`config.mk`:
```
export PLATFORM = ihp-sg13g2
export DESIGN_NAME = mem_sweep_bist
export DESIGN_NICKNAME = d
export VERILOG_FILES = /design/src/rtl/mem_sweep_bist.sv
export SDC_FILE = /design/constraint.sdc
export NUM_CORES = 1
export LEC_CHECK = 0
export ABC_CLOCK_PERIOD_IN_PS = 1500
export BUFFER_PORTS_ARGS = -buffer_cell sg13g2_buf_2
export CAP_MARGIN = 0
export CORE_UTILIZATION = 52
export CTS_CLUSTER_DIAMETER = 50
export DETAILED_ROUTE_END_ITERATION = 12
export PLACE_DENSITY_LB_ADDON = 0.05
export SYNTH_ARGS = -nofsm -noshare
export SYNTH_HDL_FRONTEND = slang
export SYNTH_SLANG_ARGS = --single-unit
```
`constraint.sdc`:
```
create_clock -name clka -period 1.5 [get_ports clka]
set_input_delay 0.075 -clock clka [delete_from_list [all_inputs] [get_ports clka]]
set_output_delay 0.075 -clock clka [all_outputs]
set_load 0.01 [all_outputs]
```
`src/rtl/mem_sweep_bist.sv`:
```
// mem_sweep_bist: address-sweep memory BIST with write, verify and checksum modes
// Ports: clka/rsta clock and sync reset; start/mode/addr_lo/addr_hi/key sweep request;
// ena/wea/addra/dina/douta memory port; busy/done/pass/err_count/first_err_addr/checksum status.
module mem_sweep_bist #(
  parameter int ADDR_W = 16,
  parameter int DATA_W = 8,
  parameter int RD_LAT = 1,
  parameter int ERR_W  = 16
) (
  input  logic              clka,
  input  logic              rsta,
  input  logic              start,
  input  logic [1:0]        mode,
  input  logic [ADDR_W-1:0] addr_lo,
  input  logic [ADDR_W-1:0] addr_hi,
  input  logic [DATA_W-1:0] key,
  output logic              ena,
  output logic              wea,
  output logic [ADDR_W-1:0] addra,
  output logic [DATA_W-1:0] dina,
  input  logic [DATA_W-1:0] douta,
  output logic              busy,
  output logic              done,
  output logic              pass,
  output logic [ERR_W-1:0]  err_count,
  output logic [ADDR_W-1:0] first_err_addr,
  output logic [DATA_W-1:0] checksum
);
  localparam logic [2:0] IDLE = 3'd0, WRITE = 3'd1, READ = 3'd2, DRAIN = 3'd3, DONE = 3'd4;
  logic [2:0]        state_q, state_d, drain_q, drain_d;
  logic [1:0]        mode_q;
  logic [ADDR_W-1:0] lo_q, hi_q, addr_q, addr_d, first_q, first_d;
  logic [DATA_W-1:0] key_q, cks_q, cks_d;
  logic [ERR_W-1:0]  err_q, err_d;
  logic              pass_q, at_hi, consume, miss;
  logic [RD_LAT-1:0] vld_q;
  logic [ADDR_W-1:0] pa_q [RD_LAT];

  function automatic logic [DATA_W-1:0] pat(input logic [ADDR_W-1:0] a, input logic [DATA_W-1:0] k);
    return DATA_W'(a) ^ k;
  endfunction

  assign at_hi   = addr_q == hi_q;
  assign consume = vld_q[RD_LAT-1];
  assign miss    = consume && mode_q == 2'b10 && douta != pat(pa_q[RD_LAT-1], key_q);

  // Reset gates the strobes combinationally so no access escapes while rsta is high.
  assign ena            = (state_q == WRITE || state_q == READ) && !rsta;
  assign wea            = state_q == WRITE && !rsta;
  assign addra          = addr_q;
  assign dina           = wea ? pat(addr_q, key_q) : '0;
  assign busy           = state_q != IDLE;
  assign done           = state_q == DONE;
  assign pass           = pass_q;
  assign err_count      = err_q;
  assign first_err_addr = first_q;
  assign checksum       = cks_q;

  always_comb begin
    state_d = state_q;
    addr_d  = addr_q;
    drain_d = drain_q;
    err_d   = (miss && err_q != '1) ? err_q + 1'b1 : err_q;
    first_d = (miss && err_q == '0) ? pa_q[RD_LAT-1] : first_q;
    cks_d   = (consume && mode_q != 2'b10) ? cks_q ^ douta : cks_q;
    case (state_q)
      IDLE: if (start) begin
        state_d = (addr_lo > addr_hi) ? DONE : (mode == 2'b01 || mode == 2'b10) ? WRITE : READ;
        addr_d  = addr_lo;
      end
      WRITE: if (at_hi) begin
        state_d = (mode_q == 2'b01) ? DONE : READ;
        addr_d  = lo_q;
      end else addr_d = addr_q + 1'b1;
      READ: if (at_hi) begin
        state_d = DRAIN;
        drain_d = 3'(RD_LAT - 1);
      end else addr_d = addr_q + 1'b1;
      DRAIN: begin
        state_d = (drain_q == '0) ? DONE : DRAIN;
        drain_d = (drain_q == '0) ? drain_q : drain_q - 1'b1;
      end
      default: state_d = IDLE;
    endcase
  end

  always_ff @(posedge clka) begin
    if (rsta) begin
      state_q <= IDLE;
      addr_q  <= '0;
      drain_q <= '0;
      mode_q  <= '0;
      lo_q    <= '0;
      hi_q    <= '0;
      key_q   <= '0;
      err_q   <= '0;
      first_q <= '0;
      cks_q   <= '0;
      pass_q  <= 1'b0;
    end else begin
      state_q <= state_d;
      addr_q  <= addr_d;
      drain_q <= drain_d;
      if (state_q == IDLE && start) begin
        mode_q  <= mode;
        lo_q    <= addr_lo;
        hi_q    <= addr_hi;
        key_q   <= key;
        err_q   <= '0;
        first_q <= '0;
        cks_q   <= '0;
        pass_q  <= addr_lo > addr_hi;
      end else begin
        err_q   <= err_d;
        first_q <= first_d;
        cks_q   <= cks_d;
        if (state_d == DONE && state_q != DONE) pass_q <= err_d == '0;
      end
    end
  end

  // Reads in flight: an entry leaving the last stage lines up with its douta.
  always_ff @(posedge clka) begin
    vld_q[0] <= !rsta && ena && !wea;
    pa_q[0]  <= addr_q;
    for (int i = 1; i < RD_LAT; i++) begin
      vld_q[i] <= !rsta && vld_q[i-1];
      pa_q[i]  <= pa_q[i-1];
    end
  end
endmodule

```
==> results of run 1 <==
[power by group through the flow]
| stage | Clock [W] | Sequential [W] | Combinational [W] |
|---|---|---|---|
| after floorplan | 0 | 0.00507 | 0.000919 |
| after global placement | 0 | 0.00504 | 0.00160 |
| after detailed placement | 0 | 0.00505 | 0.00162 |
| after CTS | 0.00446 | 0.00502 | 0.00182 |
| after global routing | 0.00464 | 0.00506 | 0.00216 |
| final | 0.00445 | 0.00504 | 0.00199 |
[synth_stat cells (all sizes together)]
| library cell | instances |
|---|---|
| nor2b | 8 |
| o21ai | 31 |
| or2 | 2 |
| nand2 | 170 |
| and2 | 9 |
| or3 | 6 |
| nand3 | 22 |
| dfrbpq | 122 |
| a221oi | 12 |
| tiehi | 1 |
| a21oi | 98 |
| nand2b | 19 |
| and3 | 4 |
| a22oi | 3 |
| nand3b | 4 |
| nor2 | 49 |
| xnor2 | 34 |
| and4 | 4 |
| mux2 | 3 |
| nand4 | 23 |
| or4 | 2 |
| nor3 | 26 |
| buf | 52 |
| xor2 | 41 |
| inv | 27 |
| a21o | 6 |
| nor4 | 16 |
[worst min-delay path, delay by kind of cell]
family	cells	cell delay, ns
and+or+nand+nor	2	0.09
AOI/OAI and AO/OA	1	0.06
buffers and inverters	2	0.16
[repair_timing]
| action | CTS | global route |
|---|---|---|
| endpoints found under the hold margin | 55 | 0 |
| hold buffers | 53 | 0 |
| pin swaps | 18 | 39 |
| gates resized for setup | 32 | 74 |
| setup buffers | 10 | 21 |
| cloned | 0 | 0 |
| endpoints found under the setup margin | 27 | 52 |
[sequential cells by signal, indices dropped and copies added, names as in the netlist, 8 cells and up]
name and flops:
first_err_addr 16, key_q 8, pa_q 16, err_count 16, addra 16, checksum 8
lo_q 16, hi_q 16
[per-stage QoR]
| stage | instance area, µm² | utilization | setup slack [ns] |
|---|---|---|---|
| after floorplan | 13170 | - | 0.002426 |
| after global placement | 15100 | 0.6522 | -0.1767 |
| after detailed placement | 15100 | 0.6522 | -0.2209 |
| after CTS | 17800 | 0.7687 | -0.08035 |
| after global routing | 18350 | 0.7926 | -0.2178 |
| final | 18350 | 0.7926 | -0.1723 |
[worst max-delay path by stage]
stage	startpoint	end	cells after the start
global route	addra[9]	pass	10
finish	addra[14]	addra[15]	13
floorplan	err_count[0]	pass	11
detailed placement	addra[6]	pass	10
global placement	hi_q[14]	pass	10
CTS	addra[7]	pass	10
[cell type report]
class / count / area share
sequential: 122 / 0.3267
inverter: 27 / 0.008009
timing repair buffer: 347 / 0.2044
clock buffer: 49 / 0.08197
clock inverter: 6 / 0.001780
multi-input combinational: 592 / 0.3290
tie: 122 / 0.04825
[cells by family after synthesis]
family,count (synthesis),synth area share
AOI/OAI and AO/OA,150,0.1192
xor gates and xnor gates,75,0.08861
buffers and inverters,79,0.04903
DFF,122,0.4865
muxes,3,0.004431
other,1,0.0005908
and+or+nand+nor,364,0.2517
[routing by layer]
metal	part of all wire	vias to the layer above	wire length, µm	track usage
Metal3	0.44	182	13260	0.1768
Metal5	0	-	0	0
Metal1	-	3606	-	-
Metal2	0.53	3117	15930	0.2740
Metal4	0.032	0	964	0.001633
==> run metrics, run 1 <==
fraction of layout cells with a size suffix above 1 0.2356; ANT cells 0; NetSw 0.002516 W; synthesized area roughly 0.012 mm²; Worst setup EP type flip-flop; max_slew headroom 0.8845; Hold Path End lo_q[11]; Syn Area/Cell between 15 and 20 µm²; P_leak 449.5 nW; die span in x 188.7 µm; Yosys top cell by area dfrbpq_1; Comb power frac 0.173; R2R cell count 13; failing checks max-fanout violations, negative setup slack; post-route insts no fill 1265; # H-tree levels 5; CP delay by family, top simple AND/OR/NAND/NOR gates; DR DRC count 0; post-placement cell count 1127; Syn Inst Count 794; P&R area growth vs syn 49.37%; TritonCTS clock tree built; maxcap violations 0; Clk Latency, worst-skew pair roughly 0.37 ns; # rows 40; Final Skew 0.008898 ns; WP buf/inv 5; post-synth top area share 0.4865; die area 0.03561 mm²; first-pass GRT wire length 45.73 mm; DR vias/cell around 5.5; hold slack 0.05075 ns; worst hold path type primary input to flip-flop; I/O pin total 122; Routed wire per std cell 23.83 µm; Tot Pwr 0.01147 W; die height 188.7 µm; initial DRC count 331; initial antenna violation count 0; slowest stage delay, CP 0.22 ns; Synth area leaders dfrbpq_1 49%, nand2_1 10%, a21oi_1 7.1%; Fmax achieved 598.0 MHz; FF+latch count, synth 122; slowest CP cell nor4_2; setup slack on the worst flop-to-flop path -0.17 ns; CP required 1.72 ns; DP HPWL 21.45 mm; RSZ-0062 raised after global routing yes; Clock power frac 0.387; worst path cell trace xor2_1 -> nor4_2 -> nand4_1 -> buf_4 -> buf_8 -> buf_1 -> buf_8 -> nor2_2 -> buf_8 -> a221oi_1 -> nand2_1 -> nand2_1 -> a221oi_1; commonest cells after routing, fill and taps aside 160 x nand2_1, 141 x buf_2, 122 x tiehi; via count 6905; Total Nets Final between 1000 and 1500; switch share 0.2193; core area 0.02315 mm²; critical path type flip-flop to flip-flop; CTS Sinks between 100 and 150; clock root cell buf_8; most used cell, CP buf_8; min-delay src start; synth unique cells 34; Num CTS Buffers 49; antenna viol nets, final 0; crit path launch type flip-flop; largest net degree at the start of global routing 17; Worst VDD drop 13.56 mV; Max Slew Vio Count 0; Post-Route WL 30.15 mm; Crit Reg-Reg Startpoint addra[14]; gr ovfl total 0; number of fillers in the final layout 963; Starting Density 0.5306; PortBufs 121; final critical-path required period 1.672 ns; Slew @ Worst Pin around 0.29 ns; CP arrival 1.89 ns; register area 0.005995 mm²; area of the multi-input gates 0.006037 mm²; # setup viols final 20; DR pass1 iterations 4; Power Internal 0.008956 W; Max clock buf depth 3; PD cells between 600 and 700 mW/mm²; WHS Path Cells 5; status finished with violations; commonest non-fill, non-tap cell in the layout nand2_1; critical-path maximum fanout 5; Final Hold Viols 0; Ys Warns 1; register area share after synthesis 0.4865; setup ws final -0.1723 ns; routability cong. 0.5327; vias in the first global route 6932; clk slew on worst S/H paths ~0.020 ns; final worst-path cycle share 1.115; total track usage 0.1104; Tapcells 0; Crit Reg-Reg Endpoint addra[15]; setup_tns -2.352 ns; Seq pwr share 0.439; max-fanout violation count 1
No activity file was read; power rests on OpenSTA's default activity.
==> run 2, diff against run 1 <==
--- a/config.mk
+++ b/config.mk
@@ -11,7 +11,7 @@
 export CORE_UTILIZATION = 52
 export CTS_CLUSTER_DIAMETER = 50
 export DETAILED_ROUTE_END_ITERATION = 12
-export PLACE_DENSITY_LB_ADDON = 0.05
+export PLACE_DENSITY = 0.82
 export SYNTH_ARGS = -nofsm -noshare
 export SYNTH_HDL_FRONTEND = slang
 export SYNTH_SLANG_ARGS = --single-unit
==> run 2 against run 1 <==
  * The run still ends with max-fanout violations, negative setup slack unresolved
  * Count of clock-buffer cells in the layout did not move
  * Final area fell by 1.9%
  * First-iteration DRC count rose by 79%
  * Flip-flop and latch count did not move
  * Core utilization fell by 1.5 points
  * Routed wire length rose by 8.7%
  * Via count rose by 6.2%
  * Sequential share of layout area rose by 0.56 points
  * Highest routed layer is now Metal5
==> run metrics, run 2 (synthesis results as in run 1) <==
status finished with violations (unchanged); failing checks max-fanout violations, negative setup slack (unchanged); Routed wire per std cell 26.37 µm (was 23.83 µm); max_slew headroom 0.8639 (was 0.8845); setup_tns -3.112 ns (was -2.352 ns); vias in the first global route 6848 (was 6932); slowest stage delay, CP 0.19 ns (was 0.22 ns); CP delay by family, top simple AND/OR/NAND/NOR gates (unchanged); hold slack 0.01604 ns (was 0.05075 ns); fraction of layout cells with a size suffix above 1 0.2277 (was 0.2356); die area 0.03561 mm² (unchanged); CP required 1.72 ns (about the same); Tot Pwr 0.01140 W (was 0.01147 W); critical path type flip-flop to flip-flop (unchanged); slowest CP cell dfrbpq_1 (was nor4_2); routing usage on Metal3 0.1680 (was 0.1768); WHS Path Cells 4 (was 5); # rows 40 (unchanged); die height 188.7 µm (unchanged); P_leak 478.7 nW (was 449.5 nW); initial antenna violation count 0 (unchanged); die span in x 188.7 µm (unchanged); critical-path maximum fanout 4 (was 5); setup ws final -0.3217 ns (was -0.1723 ns); DR vias/cell 5.902 (was 5.458); via count 7336 (was 6905); I/O pin total 122 (unchanged); Metal4 Track Usage GR 0.006281 (was 0.001633); gr ovfl total 0 (unchanged); TritonCTS clock tree built (unchanged); grt Metal2 use 0.2947 (was 0.2740); GR peak layer Metal2 (unchanged); DP HPWL 22.08 mm (was 21.45 mm); P&R area growth vs syn 46.58% (was 49.37%); R2R cell count 12 (was 13); largest net degree at the start of global routing 17 (unchanged); first-pass GRT wire length 46.77 mm (was 45.73 mm); ANT cells 0 (unchanged); worst hold path type primary input to flip-flop (unchanged); Clk Latency, worst-skew pair 0.36 ns (was 0.37 ns); # setup viols final 20 (unchanged); core area 0.02315 mm² (unchanged); worst path cell trace xor2_1 -> nor4_2 -> nand4_1 -> buf_2 -> nor3_2 -> buf_8 -> buf_1 -> buf_1 -> a221oi_1 -> nand2_1 -> nand2_1 -> a221oi_1 (was xor2_1 -> nor4_2 -> nand4_1 -> buf_4 -> buf_8 -> buf_1 -> buf_8 -> nor2_2 -> buf_8 -> a221oi_1 -> nand2_1 -> nand2_1 -> a221oi_1); PD cells 632.9 mW/mm² (was 625.2 mW/mm²); Num CTS Buffers 49 (unchanged); Total Nets Final 1292 (was 1314); initial DRC count 591 (was 331); Starting Density 0.5306 (unchanged); RSZ-0062 raised after global routing yes (unchanged); Fmax achieved 548.9 MHz (was 598.0 MHz); clk slew on worst S/H paths 0.02 ns (about the same); maxcap violations 0 (unchanged); CTS Sinks 122 (unchanged); final critical-path required period 1.822 ns (was 1.672 ns); routability cong. 0.5391 (was 0.5327); Final Skew 0.006669 ns (was 0.008898 ns); antenna viol nets, final 0 (unchanged); Worst VDD drop 14.89 mV (was 13.56 mV); Max clock buf depth 3 (unchanged); post-route insts no fill 1243 (was 1265); DR DRC count 0 (unchanged); clock root cell buf_8 (unchanged); Tapcells 0 (unchanged); Worst path depth 12 (was 13); # H-tree levels 5 (unchanged); PortBufs 121 (unchanged); Slew @ Worst Pin 0.3413 ns (was 0.2896 ns); Post-Route WL 32.78 mm (was 30.15 mm); Worst setup EP type flip-flop (unchanged); Final Core Density 0.7778 (was 0.7926); DR pass1 iterations 5 (was 4); WP buf/inv 4 (was 5); total track usage 0.1134 (was 0.1104); CP arrival 2.04 ns (was 1.89 ns); commonest cells after routing, fill and taps aside 156 x nand2_1, 145 x buf_2, 122 x tiehi (was 160 x nand2_1, 141 x buf_2, 122 x tiehi); crit path launch type flip-flop (unchanged); number of fillers in the final layout 893 (was 963); final worst-path cycle share 1.214 (was 1.115); commonest non-fill, non-tap cell in the layout nand2_1 (unchanged); post-placement cell count 1120 (was 1127); max-fanout violation count 1 (unchanged); Max Slew Vio Count 0 (unchanged); Final Hold Viols 0 (unchanged)
## run 2: changes by cell type in the layout (fill, tap and decap cells not counted), sizes merged
| cell | previous run | this run |
|---|---|---|
| buf | 343 | 326 |
| dlygate4sd3 | 53 | 48 |
## run 2: final timing paths
path / start / to / slack, ns
setup / recovery: hi_q[13] / addra[10] / -0.32
hold reg to reg: pa_q[0][13] / first_err_addr[13] / 0.28
setup reg to reg: hi_q[13] / addra[10] / -0.32
hold / removal: douta[0] / checksum[0] / 0.02
## run 2: per-stage QoR
step,area (µm²),worst slack [ns]
final,18010,-0.3217
after global routing,18010,-0.3802
after CTS,17490,-0.1120
after detailed placement,14930,-0.2545
after global placement,14930,-0.1731
after floorplan,13170,0.002426
## run 2: tightest hold or removal path, delay by kind of cell
kind                   cells  cell delay (ns)
buffers and inverters      1             0.08
AND/OR/NAND/NOR            2             0.10
XOR/XNOR                   1             0.09
## run 2: layer usage
metal | up-vias | wire length (µm)
Metal4 | 4 | 2780
Metal5 | - | 29
Metal3 | 418 | 13110
Metal1 | 3563 | -
Metal2 | 3351 | 16850
## run 2: cell type report
cell class / instances / area, µm² / area share
Clock buffer: 49 / 1504 / 0.08353
Sequential cell: 122 / 5984 / 0.3323
Multi-Input combinational cell: 592 / 5989 / 0.3326
Clock inverter: 6 / 32.66 / 0.001814
Inverter: 27 / 147.0 / 0.008161
Timing Repair Buffer: 325 / 3466 / 0.1924
Tie cell: 122 / 885.4 / 0.04917
## run 2: where the power goes
part | switching (W) | internal (W)
clock network | 0.00126 | 0.00317
logic | 0.00111 | 0.000830
registers | 0.000147 | 0.00488
## run 2: what timing repair did
action | in CTS | in global routing
gates resized for setup | 23 | 72
hold endpoints to repair | 48 | 0
hold buffers | 48 | 0
setup buffers | 12 | 10
setup endpoints to repair | 25 | 47
pin swaps | 19 | 45
==> run 3, diff against run 2 <==
==> config.mk (replaced) <==
export PLATFORM = ihp-sg13g2
export DESIGN_NAME = mem_sweep_bist
export DESIGN_NICKNAME = d
export VERILOG_FILES = /design/src/rtl/mem_sweep_bist.sv
export SDC_FILE = /design/constraint.sdc
export NUM_CORES = 1
export LEC_CHECK = 0
export BUFFER_PORTS_ARGS = -buffer_cell sg13g2_buf_2
export CAP_MARGIN = 0
export CORE_UTILIZATION = 53
export CTS_BUF_LIST = sg13g2_buf_4 sg13g2_buf_8
export CTS_CLUSTER_DIAMETER = 50
export DETAILED_ROUTE_END_ITERATION = 12
export PLACE_DENSITY = 0.83
export RECOVER_POWER = 50
export SYNTH_ARGS = -nofsm -noshare
export SYNTH_HDL_FRONTEND = slang
export SYNTH_SLANG_ARGS = --single-unit
==> run 3 against run 2 <==
  * The flow still finishes with violations (max-fanout violations, negative setup slack)
  * Final cell count down 1.6%
  * Fmax increased by 2.8%
  * Clock power fell by 20%
  * Count of clock-buffer cells in the layout did not move
  * Routed wire length is 3.5% lower
==> run metrics, run 3 (synthesis results as in run 1) <==
max_slew headroom 0.8325 (was 0.8639); DP HPWL 22.07 mm (was 22.08 mm); Max Slew Vio Count 0 (unchanged); PortBufs 121 (unchanged); Worst path depth 11 (was 12); final worst-path cycle share 1.181 (was 1.214); DR vias/cell 5.802 (was 5.902); Final Skew 0.005923 ns (was 0.006669 ns); I/O pin total 122 (unchanged); largest net degree at the start of global routing 17 (unchanged); Worst VDD drop 8.968 mV (was 14.89 mV); Slew @ Worst Pin 0.4200 ns (was 0.3413 ns); min-delay src addr_hi[14] (was douta[0]); R2R cell count 11 (was 12); WP buf/inv 3 (was 4); Post-Route WL 31.63 mm (was 32.78 mm); Clk Latency, worst-skew pair 0.29 ns (was 0.36 ns); crit path launch type flip-flop (unchanged); slowest CP cell dfrbpq_1 (unchanged); vias in the first global route 6709 (was 6848); Hold Path End hi_q[14] (was checksum[0]); critical path type flip-flop to flip-flop (unchanged); CP delay by family, top simple AND/OR/NAND/NOR gates (unchanged); antenna viol nets, final 0 (unchanged); RSZ-0062 raised after global routing yes (unchanged); die area 0.03506 mm² (was 0.03561 mm²); WHS Path Cells 3 (was 4); commonest cells after routing, fill and taps aside 157 x buf_1, 150 x nand2_1, 122 x tiehi (was 156 x nand2_1, 145 x buf_2, 122 x tiehi); Crit Reg-Reg Startpoint hi_q[0] (was hi_q[13]); via count 7096 (was 7336); Tapcells 0 (unchanged); Total Nets Final 1272 (was 1292); failing checks max-fanout violations, negative setup slack (unchanged); gr ovfl total 0 (unchanged); Routed wire per std cell 25.86 µm (was 26.37 µm); ANT cells 0 (unchanged); setup slack on the worst flop-to-flop path -0.27 ns (was -0.32 ns); max-fanout violation count 1 (unchanged); die height 187.3 µm (was 188.7 µm); die span in x 187.3 µm (was 188.7 µm); critical-path maximum fanout 7 (was 4); total track usage 0.1109 (was 0.1134); clk slew on worst S/H paths 0.02 ns (about the same); Final Hold Viols 0 (unchanged); core area 0.02236 mm² (was 0.02315 mm²); fraction of layout cells with a size suffix above 1 0.1807 (was 0.2277); routability cong. 0.5240 (was 0.5391); Worst setup EP type flip-flop (unchanged); Final Core Density 0.7687 (was 0.7778); CP arrival 1.90 ns (was 2.04 ns); P&R area growth vs syn 39.91% (was 46.58%); P_leak 450.1 nW (was 478.7 nW); # setup viols final 32 (was 20); # rows 39 (was 40); Starting Density 0.5494 (was 0.5306); final critical-path required period 1.772 ns (was 1.822 ns); worst path cell trace xor2_1 -> nor4_2 -> nand4_1 -> buf_2 -> buf_1 -> nor3_2 -> buf_8 -> a221oi_1 -> nand2_1 -> nand2_1 -> a221oi_1 (was xor2_1 -> nor4_2 -> nand4_1 -> buf_2 -> nor3_2 -> buf_8 -> buf_1 -> buf_1 -> a221oi_1 -> nand2_1 -> nand2_1 -> a221oi_1); CTS Sinks 122 (unchanged); status finished with violations (unchanged); # H-tree levels 5 (unchanged); initial antenna violation count 0 (unchanged); Fmax achieved 564.5 MHz (was 548.9 MHz); TritonCTS clock tree built (unchanged); maxcap violations 0 (unchanged); initial DRC count 520 (was 591); clock root cell buf_8 (unchanged); slowest stage delay, CP 0.20 ns (was 0.19 ns); CP required 1.63 ns (was 1.72 ns); DR pass1 iterations 5 (unchanged); Num CTS Buffers 49 (unchanged); PD cells 603.1 mW/mm² (was 632.9 mW/mm²); first-pass GRT wire length 45.71 mm (was 46.77 mm); DR DRC count 0 (unchanged); worst hold path type primary input to flip-flop (unchanged); commonest non-fill, non-tap cell in the layout buf_1 (was nand2_1); Max clock buf depth 3 (unchanged); Crit Reg-Reg Endpoint addra[10] (unchanged); setup_tns -2.586 ns (was -3.112 ns); setup ws final -0.2716 ns (was -0.3217 ns)
run 3: changes by cell type in the layout (fill, tap and decap cells not counted), sizes merged:
| cell | previous run | this run |
|---|---|---|
| buf | 326 | 321 |
| dlygate4sd3 | 48 | 33 |
run 3: power by group:
group | switching [W] | internal [W]
clock network | 0.00112 | 0.00239
registers | 0.000151 | 0.00489
logic | 0.00108 | 0.000735
total | 0.00235 | 0.00801
run 3: tightest hold or removal path, delay by kind of cell:
kind	cells	cell delay [ns]
buffers and inverters	1	0.07
and+or+nand+nor	1	0.06
AOI/OAI and AO/OA	1	0.07
run 3: final cells by class:
type / instances / area (µm²)
tie: 122 / 885.4
fill: 942 / 5173
clock inverter: 6 / 32.66
inverter: 27 / 147.0
multi-input combinational: 592 / 5944
sequential: 122 / 5986
timing repair buffer: 305 / 3037
clock buffer: 49 / 1156
run 3: how the worst max path moves through the flow:
stage | startpoint | to
finish | hi_q[0] | addra[10]
global route | addra[3] | addra[10]
CTS | addra[8] | pass
detailed placement | addra[15] | pass
global placement | addra[15] | pass
floorplan | err_count[0] | pass
run 3: what timing repair did:
| action | 4_1_cts | 5_1_grt |
|---|---|---|
| gates resized for setup | 13 | 74 |
| endpoints found under the hold margin | 33 | 0 |
| hold buffers | 33 | 0 |
| setup endpoints to repair | 35 | 49 |
| setup buffers | 5 | 15 |
| pin swaps | 14 | 54 |
run 3: stage by stage:
stage	cells	hold WS, ns	power [W]	setup WS (ns)	instance area (µm²)
final	1223	0.01480	0.01037	-0.2716	17190
after floorplan	915	0.1808	0.005987	0.002426	13170
after global placement	1115	0.2495	0.006591	-0.1132	14920
after CTS	1208	0.0008696	0.01025	-0.09674	16770
after detailed placement	1115	0.2544	0.006635	-0.2008	14920
after global routing	1223	0.006632	0.01072	-0.4148	17190
run 3: per-layer routing:
metal / GRT usage / wire (µm) / vias to the layer above
Metal1: - / - / 3527
Metal2: 0.2847 / 16710 / 3279
Metal3: 0.1703 / 13120 / 285
Metal4: 0.001764 / 1763 / 5
Metal5: 0 / 41 / -
